<file path="src/rtl/xiyiji_program_ctrl.sv">
// xiyiji_program_ctrl
// Wash-program sequencer: IDLE -> FILL -> WASH -> DRAIN -> SPIN -> DONE, with
// ALARM as a sink that only rst leaves. WASH agitates forward/stop/reverse/stop.
// A 1-second tick comes from a prescaler that runs only while a phase is active
// and not paused.
// Ports:
//   clk, rst            rising-edge clock, synchronous active-high reset
//   start               level; its rising edge starts a program (IDLE/DONE)
//   pause               level; freezes an active phase, actuators forced off
//   emergency           level; forces ALARM from any state except IDLE
//   wash_time[5:0]      wash seconds, latched on start
//   full, empty         water-level sensors
//   fill, drain         inlet / drain valves
//   zheng, fan, spin    motor forward / reverse / spin mode
//   state[2:0]          state code
//   remain[5:0]         remaining wash seconds
//   done, alarm         program complete / fault latched
module xiyiji_program_ctrl #(
  parameter int TICK_DIV = 50,
  parameter int RUN_S    = 4,
  parameter int STOP_S   = 1,
  parameter int SPIN_S   = 6,
  parameter int TMO_S    = 30
) (
  input  logic       clk,
  input  logic       rst,
  input  logic       start,
  input  logic       pause,
  input  logic       emergency,
  input  logic [5:0] wash_time,
  input  logic       full,
  input  logic       empty,
  output logic       fill,
  output logic       drain,
  output logic       zheng,
  output logic       fan,
  output logic       spin,
  output logic [2:0] state,
  output logic [5:0] remain,
  output logic       done,
  output logic       alarm
);

  localparam logic [2:0] S_IDLE  = 3'd0;
  localparam logic [2:0] S_FILL  = 3'd1;
  localparam logic [2:0] S_WASH  = 3'd2;
  localparam logic [2:0] S_DRAIN = 3'd3;
  localparam logic [2:0] S_SPIN  = 3'd4;
  localparam logic [2:0] S_DONE  = 3'd5;
  localparam logic [2:0] S_ALARM = 3'd6;

  // Agitation subphases, in cycling order (increment wraps S2 -> F)
  localparam logic [1:0] SUB_F  = 2'd0;
  localparam logic [1:0] SUB_S1 = 2'd1;
  localparam logic [1:0] SUB_R  = 2'd2;
  localparam logic [1:0] SUB_S2 = 2'd3;

  localparam int CW   = (TICK_DIV > 1) ? $clog2(TICK_DIV) : 1;
  localparam int TMAX = (TMO_S > SPIN_S) ? TMO_S : SPIN_S;
  localparam int TW   = $clog2(TMAX + 1);
  localparam int PMAX = (RUN_S > STOP_S) ? RUN_S : STOP_S;
  localparam int PW   = $clog2(PMAX + 1);

  localparam logic [CW-1:0] CNT_LAST  = CW'(TICK_DIV - 1);
  localparam logic [TW-1:0] TMO_LAST  = TW'(TMO_S - 1);
  localparam logic [TW-1:0] SPIN_LAST = TW'(SPIN_S - 1);
  localparam logic [PW-1:0] RUN_LAST  = PW'(RUN_S - 1);
  localparam logic [PW-1:0] STOP_LAST = PW'(STOP_S - 1);

  logic [2:0]    state_q, state_d;
  logic [5:0]    remain_q, remain_d;
  logic [CW-1:0] cnt_q, cnt_d;
  logic [TW-1:0] tmr_q, tmr_d;       // ticks spent in current state
  logic [1:0]    sub_q, sub_d;
  logic [PW-1:0] sub_cnt_q, sub_cnt_d;
  logic          start_q;
  logic          fill_q, fill_d, drain_q, drain_d, zheng_q, zheng_d;
  logic          fan_q, fan_d, spin_q, spin_d, done_q, done_d, alarm_q, alarm_d;

  logic          start_edge, active, tick, fault, sub_last;

  always_comb begin
    start_edge = start & ~start_q;
    active     = (state_q == S_FILL) || (state_q == S_WASH) ||
                 (state_q == S_DRAIN) || (state_q == S_SPIN);
    tick       = active & ~pause & (cnt_q == CNT_LAST);
    fault      = full & empty;
    sub_last   = (sub_q == SUB_F || sub_q == SUB_R) ? (sub_cnt_q == RUN_LAST)
                                                    : (sub_cnt_q == STOP_LAST);

    state_d   = state_q;
    remain_d  = remain_q;
    tmr_d     = tmr_q;
    sub_d     = sub_q;
    sub_cnt_d = sub_cnt_q;

    // Prescaler holds while paused, idles at 0 outside active phases
    if (!active)    cnt_d = '0;
    else if (pause) cnt_d = cnt_q;
    else if (tick)  cnt_d = '0;
    else            cnt_d = cnt_q + 1'b1;

    if (tick) tmr_d = tmr_q + 1'b1;

    case (state_q)
      S_IDLE, S_DONE: begin
        if (start_edge && wash_time != 6'd0) begin
          state_d  = S_FILL;
          remain_d = wash_time;
        end
      end
      S_FILL: begin
        if (!pause) begin
          if (fault)                          state_d = S_ALARM;
          else if (full)                      state_d = S_WASH;
          else if (tick && tmr_q == TMO_LAST) state_d = S_ALARM;
        end
      end
      S_WASH: begin
        if (tick) begin
          remain_d = remain_q - 6'd1;
          if (remain_q == 6'd1) state_d = S_DRAIN;
          if (sub_last) begin
            sub_d     = sub_q + 2'd1;
            sub_cnt_d = '0;
          end else begin
            sub_cnt_d = sub_cnt_q + 1'b1;
          end
        end
      end
      S_DRAIN: begin
        if (!pause) begin
          if (fault)                          state_d = S_ALARM;
          else if (empty)                     state_d = S_SPIN;
          else if (tick && tmr_q == TMO_LAST) state_d = S_ALARM;
        end
      end
      S_SPIN: begin
        if (tick && tmr_q == SPIN_LAST) state_d = S_DONE;
      end
      default: state_d = state_q;   // ALARM (and unused codes) hold
    endcase

    if (emergency && state_q != S_IDLE) state_d = S_ALARM;

    // Every state entry restarts the prescaler and per-state timers
    if (state_d != state_q) begin
      cnt_d     = '0;
      tmr_d     = '0;
      sub_d     = SUB_F;
      sub_cnt_d = '0;
    end

    // Outputs are computed from next-state values so they align with state_q
    fill_d  = (state_d == S_FILL) & ~pause;
    drain_d = ((state_d == S_DRAIN) || (state_d == S_SPIN)) & ~pause;
    zheng_d = (((state_d == S_WASH) && (sub_d == SUB_F)) || (state_d == S_SPIN)) & ~pause;
    fan_d   = (state_d == S_WASH) & (sub_d == SUB_R) & ~pause;
    spin_d  = (state_d == S_SPIN) & ~pause;
    done_d  = (state_d == S_DONE);
    alarm_d = (state_d == S_ALARM);
  end

  always_ff @(posedge clk) begin
    if (rst) begin
      state_q   <= S_IDLE;
      remain_q  <= '0;
      cnt_q     <= '0;
      tmr_q     <= '0;
      sub_q     <= SUB_F;
      sub_cnt_q <= '0;
      // Track start during reset so a level already high gives no edge
      start_q   <= start;
      fill_q    <= 1'b0;
      drain_q   <= 1'b0;
      zheng_q   <= 1'b0;
      fan_q     <= 1'b0;
      spin_q    <= 1'b0;
      done_q    <= 1'b0;
      alarm_q   <= 1'b0;
    end else begin
      state_q   <= state_d;
      remain_q  <= remain_d;
      cnt_q     <= cnt_d;
      tmr_q     <= tmr_d;
      sub_q     <= sub_d;
      sub_cnt_q <= sub_cnt_d;
      start_q   <= start;
      fill_q    <= fill_d;
      drain_q   <= drain_d;
      zheng_q   <= zheng_d;
      fan_q     <= fan_d;
      spin_q    <= spin_d;
      done_q    <= done_d;
      alarm_q   <= alarm_d;
    end
  end

  assign state  = state_q;
  assign remain = remain_q;
  assign fill   = fill_q;
  assign drain  = drain_q;
  assign zheng  = zheng_q;
  assign fan    = fan_q;
  assign spin   = spin_q;
  assign done   = done_q;
  assign alarm  = alarm_q;

endmodule

</file>
<file path="config.mk">
export PLATFORM = asap7
export DESIGN_NAME = xiyiji_program_ctrl
export DESIGN_NICKNAME = d
export VERILOG_FILES = /design/src/rtl/xiyiji_program_ctrl.sv
export SDC_FILE = /design/constraint.sdc
export NUM_CORES = 1
export LEC_CHECK = 0
export BUFFER_PORTS_ARGS = -buffer_cell BUFx2_ASAP7_75t_R
export CAP_MARGIN = 20
export CORE_MARGIN = 2.5
export CORE_UTILIZATION = 44
export CORNER = WC
export CTS_CLUSTER_DIAMETER = 25
export CTS_CLUSTER_SIZE = 40
export DETAILED_ROUTE_END_ITERATION = 6
export GPL_TIMING_DRIVEN = 1
export PLACE_DENSITY = 0.65
export SLEW_MARGIN = 5
export SYNTH_ARGS = -nofsm -noshare
export SYNTH_HDL_FRONTEND = slang
export SYNTH_SLANG_ARGS = --single-unit
export TNS_END_PERCENT = 100
</file>
<file path="constraint.sdc">
# times in ps, capacitances in fF
create_clock -name clk -period 816 [get_ports clk]
set_input_delay 163.2 -clock clk [delete_from_list [all_inputs] [get_ports clk]]
set_output_delay 163.2 -clock clk [all_outputs]
set_load 1 [all_outputs]
</file>
==> flow_summary.json, run 1 <==
{
  "fmax_mhz": 1690,
  "cts_max_level": 2,
  "p_leak_nw": 406,
  "critPathLaunchType": "flop",
  "slew_violations": 0,
  "worst_slew_margin_rel_pct": 44.9,
  "required_ps": 872,
  "fp.dieArea_um2": 174,
  "hold_path_class": "input pin to flop",
  "ctsResizeCount": 0,
  "min_to": "start_q",
  "hold_depth": 1,
  "synth_area_per_cell_um2": 0.125,
  "synthArstFlopShare_pct": 0,
  "min-delay-start": "start",
  "netlist_area_um2": 29.5,
  "m4_length_um": 50,
  "layout-drive-gt1-share_pct": 34.7,
  "die_w_um": 13.2,
  "rsz0062_at_grt": "no",
  "clock_power_share_pct": 30.7,
  "rrSetupSlack_ps": 225,
  "fillers": 340,
  "grt_pass1_vias": 1916,
  "finalHoldViolCount": 0,
  "crit_family": "simple AND/OR/NAND/NOR gates",
  "dr.pass1.iters": 4,
  "p_switching_uw": 35.6,
  "sequentialPowerShare_pct": 38.2,
  "dr_wl_m3_um": 246,
  "clock_latency_ps": 78,
  "post-route-period-util_pct": 72.5,
  "crit_arrival_ps": 647,
  "synth_warnings": 1,
  "grt_pass1_wl_um": 913,
  "clockBufferDepth": 2,
  "viasPerCell": 6.61,
  "holdWs_ps": 82.9,
  "yosysSeqAreaShare_pct": 32.6,
  "critPathBufInv": 1,
  "grt_overflow": 0,
  "critPathKind": "flop to flop",
  "routed_wl_um": 563,
  "pin_count": 29,
  "synth_fp_nets": 249,
  "areaGrowthSynthToFinish_pct": 13.0,
  "path_clk_slew_ps": 52,
  "cp_slowest_stage_delay_ps": 135,
  "num_vias": 2115,
  "internal_power_uw": 80.5,
  "timing.rr.end": "cnt_q[3]",
  "postCtsSetupBuffers": 0,
  "syn_inst": 236,
  "rr_worst_depth": 8,
  "cp_max_fo": 16,
  "crit_slowest_cell": "DFFHQNx1",
  "cp_common_cell": "OR3x1",
  "end_kind": "flop",
  "cts-root-buf": "BUFx2",
  "clock-skew-final_ps": 7.63,
  "ctsHoldBuffers": 0,
  "power_density_mw_per_mm2": 3490,
  "port_buffers": 28,
  "comb_power_share_pct": 31.2,
  "gp_congestion": 0.538,
  "n_antenna_cell": 0,
  "hpwl_um": 449,
  "ys.flop_type": "DFFHQNx1",
  "core_area_um2": 63.4,
  "worstPathCellList": "AND2x4 > XNOR2x1 > OR3x1 > OR3x1 > AO21x1 > AOI211x1 > BUFx2 > AND4x2",
  "drt_iter0_drc": 32,
  "fin_crit_ps": 591,
  "r2r_start": "state[0]",
  "start_util_pct": 46.6,
  "fin_setup_tns_ps": 0,
  "status": "completed",
  "fin_nets": 274,
  "routedWlPerCell_um": 1.76,
  "drc_errors": 0,
  "worst_slack_ps": 225,
  "cts.sinks": 33,
  "swShare_pct": 30.6,
  "rows": 29,
  "die_h_um": 13.2,
  "worst_pin_slew_ps": 176,
  "vdd_drop_max_mv": 1.04,
  "track_usage_pct": 3.94,
  "synth.lib_cells_used.distinct": 37,
  "grt_max_degree": 17,
  "wl_m2_um": 241,
  "cts_tree": "done",
  "post-place-ws_ps": 167,
  "ys_ff_latch": 33,
  "cts-buffers-inserted": 5,
  "ant_nets": 0,
  "finalSetupViolCount": 0,
  "routed.top_layer": "M5",
  "cap_violations": 0
}
## worst max path at each step
stage | start | endpoint | slack [ps] | cells after the start
detailed placement | pause | cnt_q[3] | 167 | 8
global placement | pause | cnt_q[3] | 171 | 8
floorplan | pause | fan | 249 | 8
CTS | state[0] | cnt_q[3] | 226 | 8
finish | state[0] | cnt_q[3] | 225 | 8
global route | state[0] | cnt_q[3] | 205 | 8
## placed cells by master, fill, tap and decap left out, drive strengths merged, types with 4 or more instances in the layout
master and count:
AND2 8, AND3 16, AND4 13, AO21 14, BUF 38, DFFHQN 33
INV 35, NAND2 12, NOR2 13, OA21 10, OAI21 8, OR2 5
OR3 12, OR4 9, XNOR2 6, XOR2 4
## sequential cells by signal, indices dropped and copies added, names as in the netlist
| name | flops |
|---|---|
| alarm | 1 |
| cnt_q | 6 |
| done | 1 |
| drain | 1 |
| fan | 1 |
| fill | 1 |
| remain | 6 |
| spin | 1 |
| start_q | 1 |
| state | 3 |
| sub_cnt_q | 3 |
| sub_q | 2 |
| tmr_q | 5 |
| zheng | 1 |
## cell usage after synthesis (5+ instances only)
cell type	instances	area, um^2
BUFx2	7	0.510
AND3x1	8	0.700
OA21x2	10	1.02
OR2x2	5	0.437
XNOR2x2	5	0.802
AO21x1	14	1.22
AND4x1	11	1.12
OR3x1	12	1.05
AND3x2	8	0.816
OAI21x1	8	0.933
NAND2x1	12	1.05
BUFx6f	5	0.729
INVx1	33	1.44
NOR2x1	13	1.14
AND2x2	7	0.612
OR4x1	9	0.919
DFFHQNx1	33	9.62
## logic make-up (layout without fill, tap and decap cells)
logic type	count (synthesis)	in the layout	share of synthesized area, %
simple gates	94	94	30.4
compound gates	52	52	21.8
buf+inv	47	73	9.73
flops	33	33	32.6
xor+xnor	10	10	5.48
## power by group through the flow
| stage | registers [mW] | logic (mW) | clock network, mW |
|---|---|---|---|
| 4_1_cts | 0.0444 | 0.0365 | 0.0362 |
| 6_report | 0.0445 | 0.0363 | 0.0357 |
| 3_3_place_gp | 0.0462 | 0.0366 | 0 |
| 2_1_floorplan | 0.0444 | 0.0336 | 0 |
| 5_1_grt | 0.0447 | 0.0383 | 0.0373 |
| 3_5_place_dp | 0.0461 | 0.0365 | 0 |
## stage by stage
step	cell area, um^2	cells	util [%]	power, mW
floorplan	29.5	236	-	0.0780
global placement	32.2	312	50.7	0.0828
detailed placement	32.2	312	50.7	0.0826
CTS	33.4	320	52.6	0.117
global route	33.4	320	52.6	0.120
finish	33.4	320	52.6	0.116
## metal layers
metal | vias up | global-route usage, %
M2 | 1118 | 8.85
M1 | 870 | -
M4 | 24 | 1.77
M3 | 103 | 7.13
M7 | - | 0
M6 | 0 | 0
M5 | 0 | 1.51
## layout make-up
| cell class | instances | area, um^2 | share of cell area, % |
|---|---|---|---|
| sequential | 33 | 9.62 | 28.8 |
| tap | 58 | 1.69 | 5.07 |
| inverter | 35 | 1.63 | 4.89 |
| clock buffer | 8 | 1.21 | 3.63 |
| timing repair buffer | 30 | 2.19 | 6.55 |
| multi-input combinational | 156 | 17.0 | 51.0 |
No activity file was read; power rests on OpenSTA's default activity.
==> inputs of run 2 (changes only) <==
Settings changed: ABC_AREA from default to 1, PLACE_DENSITY 0.65 to 0.67.
Clock period 816 ps to 490 ps, I/O delays scaled along.
==> run 2 against run 1 <==
The flow now finishes with violations (negative setup slack). Power grew to 3.2 times the previous value. Wire length is 12% higher. Clock skew decreased by 0.56 ps. Core utilization is 5.0 points higher. Worst hold slack lost 62 ps. Cell count increased by 28%. Combinational power grew to 6.5 times the previous value. Fmax up 18%. Count of clock-buffer cells in the layout did not move. Sequential power increased by 91%.
==> flow_summary.json, run 2 <==
{
  "final_core_util_pct": 57.6,
  "rsz0062_at_grt": "yes",
  "post-route-period-util_pct": 103,
  "fp.dieArea_um2": 187,
  "die_w_um": 13.7,
  "cp_max_fo": 7,
  "die_h_um": 13.7,
  "synthArstFlopShare_pct": 0,
  "dr.pass1.iters": 2,
  "fmax_mhz": 1990,
  "routedWlPerCell_um": 1.54,
  "synth_area_per_cell_um2": 0.123,
  "fin_nets": 360,
  "vdd_drop_max_mv": 2.71,
  "worst_slew_margin_rel_pct": 42.9,
  "hold_path_class": "input pin to flop",
  "p_leak_nw": 533,
  "ys.flop_type": "DFFHQNx1",
  "crit_slowest_cell": "DFFHQNx1",
  "ant_nets": 0,
  "syn_inst": 268,
  "grt_pass1_wl_mm": 1.04,
  "port_buffers": 28,
  "end_kind": "flop",
  "routed_wl_um": 630,
  "cts-root-buf": "BUFx2",
  "post-place-ws_ps": -34.7,
  "violations": "negative setup slack",
  "min-delay-start": "start",
  "wl_m2_um": 250,
  "synth_common_cells": "50 x INVx1, 33 x DFFHQNx1, 33 x NOR2x1",
  "crit_arrival_ps": 557,
  "path_clk_slew_ps": 49,
  "yosys-top-cells-area": "DFFHQNx1 29%, NOR2x1 8.7%, INVx1 6.6%, XOR2x2 5.8%, OAI21x1 4.6%",
  "worstPathCellList": "INVx8 > BUFx6f > AND3x1 > AND2x2 > NOR2x1 > INVx1 > AOI21x1 > NOR2x1 > INVx1 > AOI21x1 > NAND3x2 > BUFx6f > NOR3x1",
  "finalHoldViolCount": 0,
  "viasPerCell": 5.78,
  "layout-drive-gt1-share_pct": 41.4,
  "fin_crit_ps": 503,
  "cp_slowest_stage_delay_ps": 119,
  "layout.cells.most_common": "BUFx2",
  "num_vias": 2369,
  "critPathLaunchType": "flop",
  "yosysSeqAreaShare_pct": 29.1,
  "hpwl_um": 537,
  "register_area_um2": 9.62,
  "yosysTopAreaCellShare_pct": 29.1,
  "grt_overflow": 0,
  "min_to": "start_q",
  "rrSetupSlack_ps": -13,
  "power_density_mw_per_mm2": 8960,
  "n_antenna_cell": 0,
  "hold_depth": 1,
  "cts_max_level": 2,
  "areaGrowthSynthToFinish_pct": 25.2,
  "drt_iter0_drc": 54,
  "multiInputGateArea_um2": 19.9,
  "synth_fp_nets": 281,
  "m4_length_um": 50,
  "fillers": 391,
  "status": "finished, violations left",
  "pin_count": 29,
  "crit_family": "simple AND/OR/NAND/NOR gates",
  "grt_pass1_vias": 2245,
  "layout_common_cells": "74 x BUFx2, 48 x INVx1, 33 x DFFHQNx1",
  "cap_violations": 0,
  "ys_ff_latch": 33,
  "synth_warnings": 1,
  "netlist_area_um2": 33.1,
  "track_usage_pct": 4.32,
  "r2r_start": "state[2]",
  "dr_wl_m3_um": 306,
  "clock_latency_ps": 77,
  "worst_pin_slew_ps": 183,
  "finalSetupViolCount": 19,
  "clockBufferDepth": 2,
  "critPathKind": "flop to flop",
  "core_area_um2": 71.9,
  "cts_tree": "done",
  "required_ps": 544,
  "drc_errors": 0,
  "slew_violations": 0,
  "grt_max_degree": 11,
  "synth.lib_cells_used.distinct": 33,
  "cts.sinks": 33,
  "yosysTopAreaCell": "DFFHQNx1",
  "rr_worst_depth": 13,
  "cts-buffers-inserted": 5,
  "clock-skew-final_ps": 7.08,
  "worst_slack_ps": -13.1,
  "gp_congestion": 0.567,
  "critPathBufInv": 5,
  "start_util_pct": 46.0,
  "timing.rr.end": "tmr_q[1]",
  "total_power_uw": 371,
  "rows": 31,
  "ctsHoldBuffers": 0,
  "synthMostInstantiatedCell": "INVx1"
}
-- run 2: cell count changes in the layout (fill, tap and decap cells not counted), sizes merged, moves of 8 or more --
cell | previous run | this run
AND4 | 13 | 1
AOI21 | 3 | 11
BUF | 38 | 90
INV | 35 | 53
NAND3 | 0 | 9
NOR2 | 13 | 39
XOR2 | 4 | 12
-- run 2: area by class of cell --
class | count | share of cell area, %
repair buffers | 82 | 16.0
clock buffers | 8 | 2.29
flip-flops and latches | 33 | 23.2
inverters | 53 | 6.09
well taps | 62 | 4.37
multi-input cells | 172 | 48.0
-- run 2: repair_timing --
action | CTS | global route
gates resized for setup | 5 | 7
pin swaps | 8 | 11
endpoints found under the setup margin | 20 | 21
setup buffers | 5 | 2
gates cloned | 0 | 0
-- run 2: worst max-delay path by stage --
stage / from / to / cells after the start
finish: state[2] / tmr_q[1] / 13
global route: state[2] / sub_cnt_q[2] / 13
CTS: state[2] / tmr_q[1] / 11
detailed placement: pause / spin / 14
global placement: pause / spin / 14
floorplan: state[2] / sub_cnt_q[2] / 12
-- run 2: per-layer routing --
layer | track usage [%] | vias to the layer above | part of all wire [%]
M1 | - | 1007 | -
M2 | 9.37 | 1249 | 40
M3 | 8.69 | 91 | 49
M4 | 1.51 | 22 | 7.9
M5 | 1.34 | 0 | 3.7
M6 | 0 | 0 | 0
M7 | 0 | - | 0
-- run 2: cell families after synthesis --
group	synth area share, %
AND/OR/NAND/NOR	35.3
buffers and inverters	10.9
XOR/XNOR	7.28
AO/OA/AOI/OAI	17.4
flip-flops	29.1
-- run 2: worst register-to-register path, delay by kind of cell (launching register included) --
family          cells  stage delay (ps)
simple gates        6              167
buf+inv             5              134
flops               1              119
compound gates      2               61
-- run 2: per-stage QoR --
stage	setup TNS (ps)	instance area [um^2]	hold WS, ps	cells
2_1_floorplan	-378	33.1	82.0	268
3_3_place_gp	-524	39.7	96.8	396
3_5_place_dp	-522	39.7	97.5	396
4_1_cts	-189	41.0	17.3	408
5_1_grt	-539	41.4	13.0	410
6_report	-140	41.4	20.5	410
-- run 2: where the power goes --
group          switching (mW)  internal (mW)
Sequential            0.00680         0.0783
Clock                  0.0212         0.0272
Combinational           0.135          0.102
==> inputs of run 3 (changes only) <==
Settings changed: SKIP_CTS_REPAIR_TIMING from default to 1.
==> run 3 against run 2 <==
The flow still finishes with violations (negative setup slack). Non-clock buffer count is 4 higher. Clock skew is 0.50 ps higher. First-iteration DRC count is 5.6% higher. Die area stayed put. Critical path depth is 2 lower. Sequential share of layout area is 0.11 points lower. Clock power hardly changed. Design area is 0.49% higher. Core utilization is 0.28 points higher. Worst hold slack better by 0.31 ps. Combinational power hardly changed. Critical endpoint unchanged. Largest cell class unchanged. Largest power group unchanged.
==> flow_summary.json, run 3 (same netlist as run 2, synthesis figures left out) <==
{
  "status": "finished, violations left",
  "violations": "negative setup slack",
  "dpl_cell_area_um2": 39.7,
  "total_power_uw": 372,
  "slew_violations": 0,
  "pin_count": 29,
  "hold_path_class": "input pin to flop",
  "clock-skew-final_ps": 7.57,
  "port_buffers": 28,
  "routedWlPerCell_um": 1.53,
  "track_usage_pct": 4.29,
  "drc_errors": 0,
  "final_core_util_pct": 57.9,
  "n_antenna_cell": 0,
  "cap_violations": 0,
  "grt_max_degree": 11,
  "dpl.cell_count": 396,
  "vdd_drop_max_mv": 2.73,
  "worst_slew_margin_rel_pct": 42.7,
  "required_ps": 544,
  "routed_wl_um": 632,
  "layout-drive-gt1-share_pct": 42.3,
  "num_vias": 2381,
  "m4_length_um": 46,
  "critPathLaunchType": "flop",
  "grt_pass1_vias": 2221,
  "die_h_um": 13.7,
  "core_area_um2": 71.9,
  "drt_iter0_drc": 57,
  "finalHoldViolCount": 0,
  "wl_m2_um": 257,
  "clockBufferDepth": 2,
  "post-route-period-util_pct": 104,
  "worst_pin_slew_ps": 183,
  "start_util_pct": 46.0,
  "layout_common_cells": "78 x BUFx2, 48 x INVx1, 33 x DFFHQNx1",
  "finalSetupViolCount": 20,
  "crit_arrival_ps": 564,
  "dr.pass1.iters": 2,
  "end_kind": "flop",
  "grt_pass1_wl_mm": 1.04,
  "power_density_mw_per_mm2": 8940,
  "clock_latency_ps": 77,
  "grt_overflow": 0,
  "stdcell_count": 414,
  "ant_nets": 0,
  "rows": 31,
  "cts_max_level": 2,
  "p_leak_nw": 536,
  "fin_crit_ps": 510,
  "viasPerCell": 5.75,
  "cts.sinks": 33,
  "critPathKind": "flop to flop",
  "die_w_um": 13.7,
  "post-place-ws_ps": -34.7,
  "cts_tree": "done",
  "gp_congestion": 0.567,
  "layout.cells.most_common": "BUFx2",
  "hpwl_um": 537,
  "fin_nets": 364,
  "rsz0062_at_grt": "yes",
  "cp_max_fo": 7,
  "dr_wl_m3_um": 304,
  "fp.dieArea_um2": 187,
  "path_clk_slew_ps": 48,
  "fmax_mhz": 1960,
  "final_cell_area_um2": 41.6,
  "cts-buffers-inserted": 5,
  "cts-root-buf": "BUFx2",
  "worst_slack_ps": -20.2,
  "areaGrowthSynthToFinish_pct": 25.8
}
-- run 3: changes by cell type in the layout (fill, tap and decap cells not counted) --
cell    change
INVx2       +1
BUFx3       +2
NOR2x2      +1
BUFx6f      -2
INVx4       -1
BUFx2       +4
NOR2x1      -1
-- run 3: worst max-delay path: stages, from the launching register on --
cell      delay, ps
DFFHQNx1        119
INVx8            21
XOR2x2           51
NAND2x2          28
OAI21x1          23
BUFx3            35
AOI21x1          25
XOR2x2           49
AOI21x1          41
NAND3x2          28
BUFx6f           44
NOR3x1           20
-- run 3: area by class of cell --
| class | instances | area [um^2] |
|---|---|---|
| Timing Repair Buffer | 86 | 6.78 |
| Tap cell | 62 | 1.81 |
| Multi-Input combinational cell | 172 | 19.9 |
| Sequential cell | 33 | 9.62 |
| Inverter | 53 | 2.49 |
| Fill cell | 408 | 30.3 |
| Clock buffer | 8 | 0.948 |
-- run 3: worst paths after layout --
| kind | from | to | slack (ps) | cells after the start |
|---|---|---|---|---|
| max | state[2] | tmr_q[1] | -20 | 11 |
| min | start | start_q | 21 | 1 |
| max reg2reg | state[2] | tmr_q[1] | -20 | 11 |
| min reg2reg | sub_cnt_q[2] | sub_cnt_q[2] | 98 | 2 |
-- run 3: metrics by stage --
stage / hold WS, ps / TNS (ps)
4_1_cts: 17.3 / -395
6_report: 20.8 / -281
5_1_grt: 13.0 / -586
3_3_place_gp: 96.8 / -524
3_5_place_dp: 97.5 / -522
2_1_floorplan: 82.0 / -378
-- run 3: layer usage --
| layer | track usage [%] | share of wire, % | vias to the layer above |
|---|---|---|---|
| M3 | 8.59 | 48 | 89 |
| M1 | - | - | 1016 |
| M6 | 0 | 0 | 0 |
| M7 | 0 | 0 | - |
| M2 | 9.35 | 41 | 1254 |
| M4 | 1.51 | 7.3 | 22 |
| M5 | 1.34 | 3.6 | 0 |
-- run 3: power by group --
part / switching (mW) / internal (mW) / total [mW]
logic: 0.136 / 0.102 / 0.238
registers: 0.00662 / 0.0783 / 0.0850
clock network: 0.0212 / 0.0272 / 0.0484
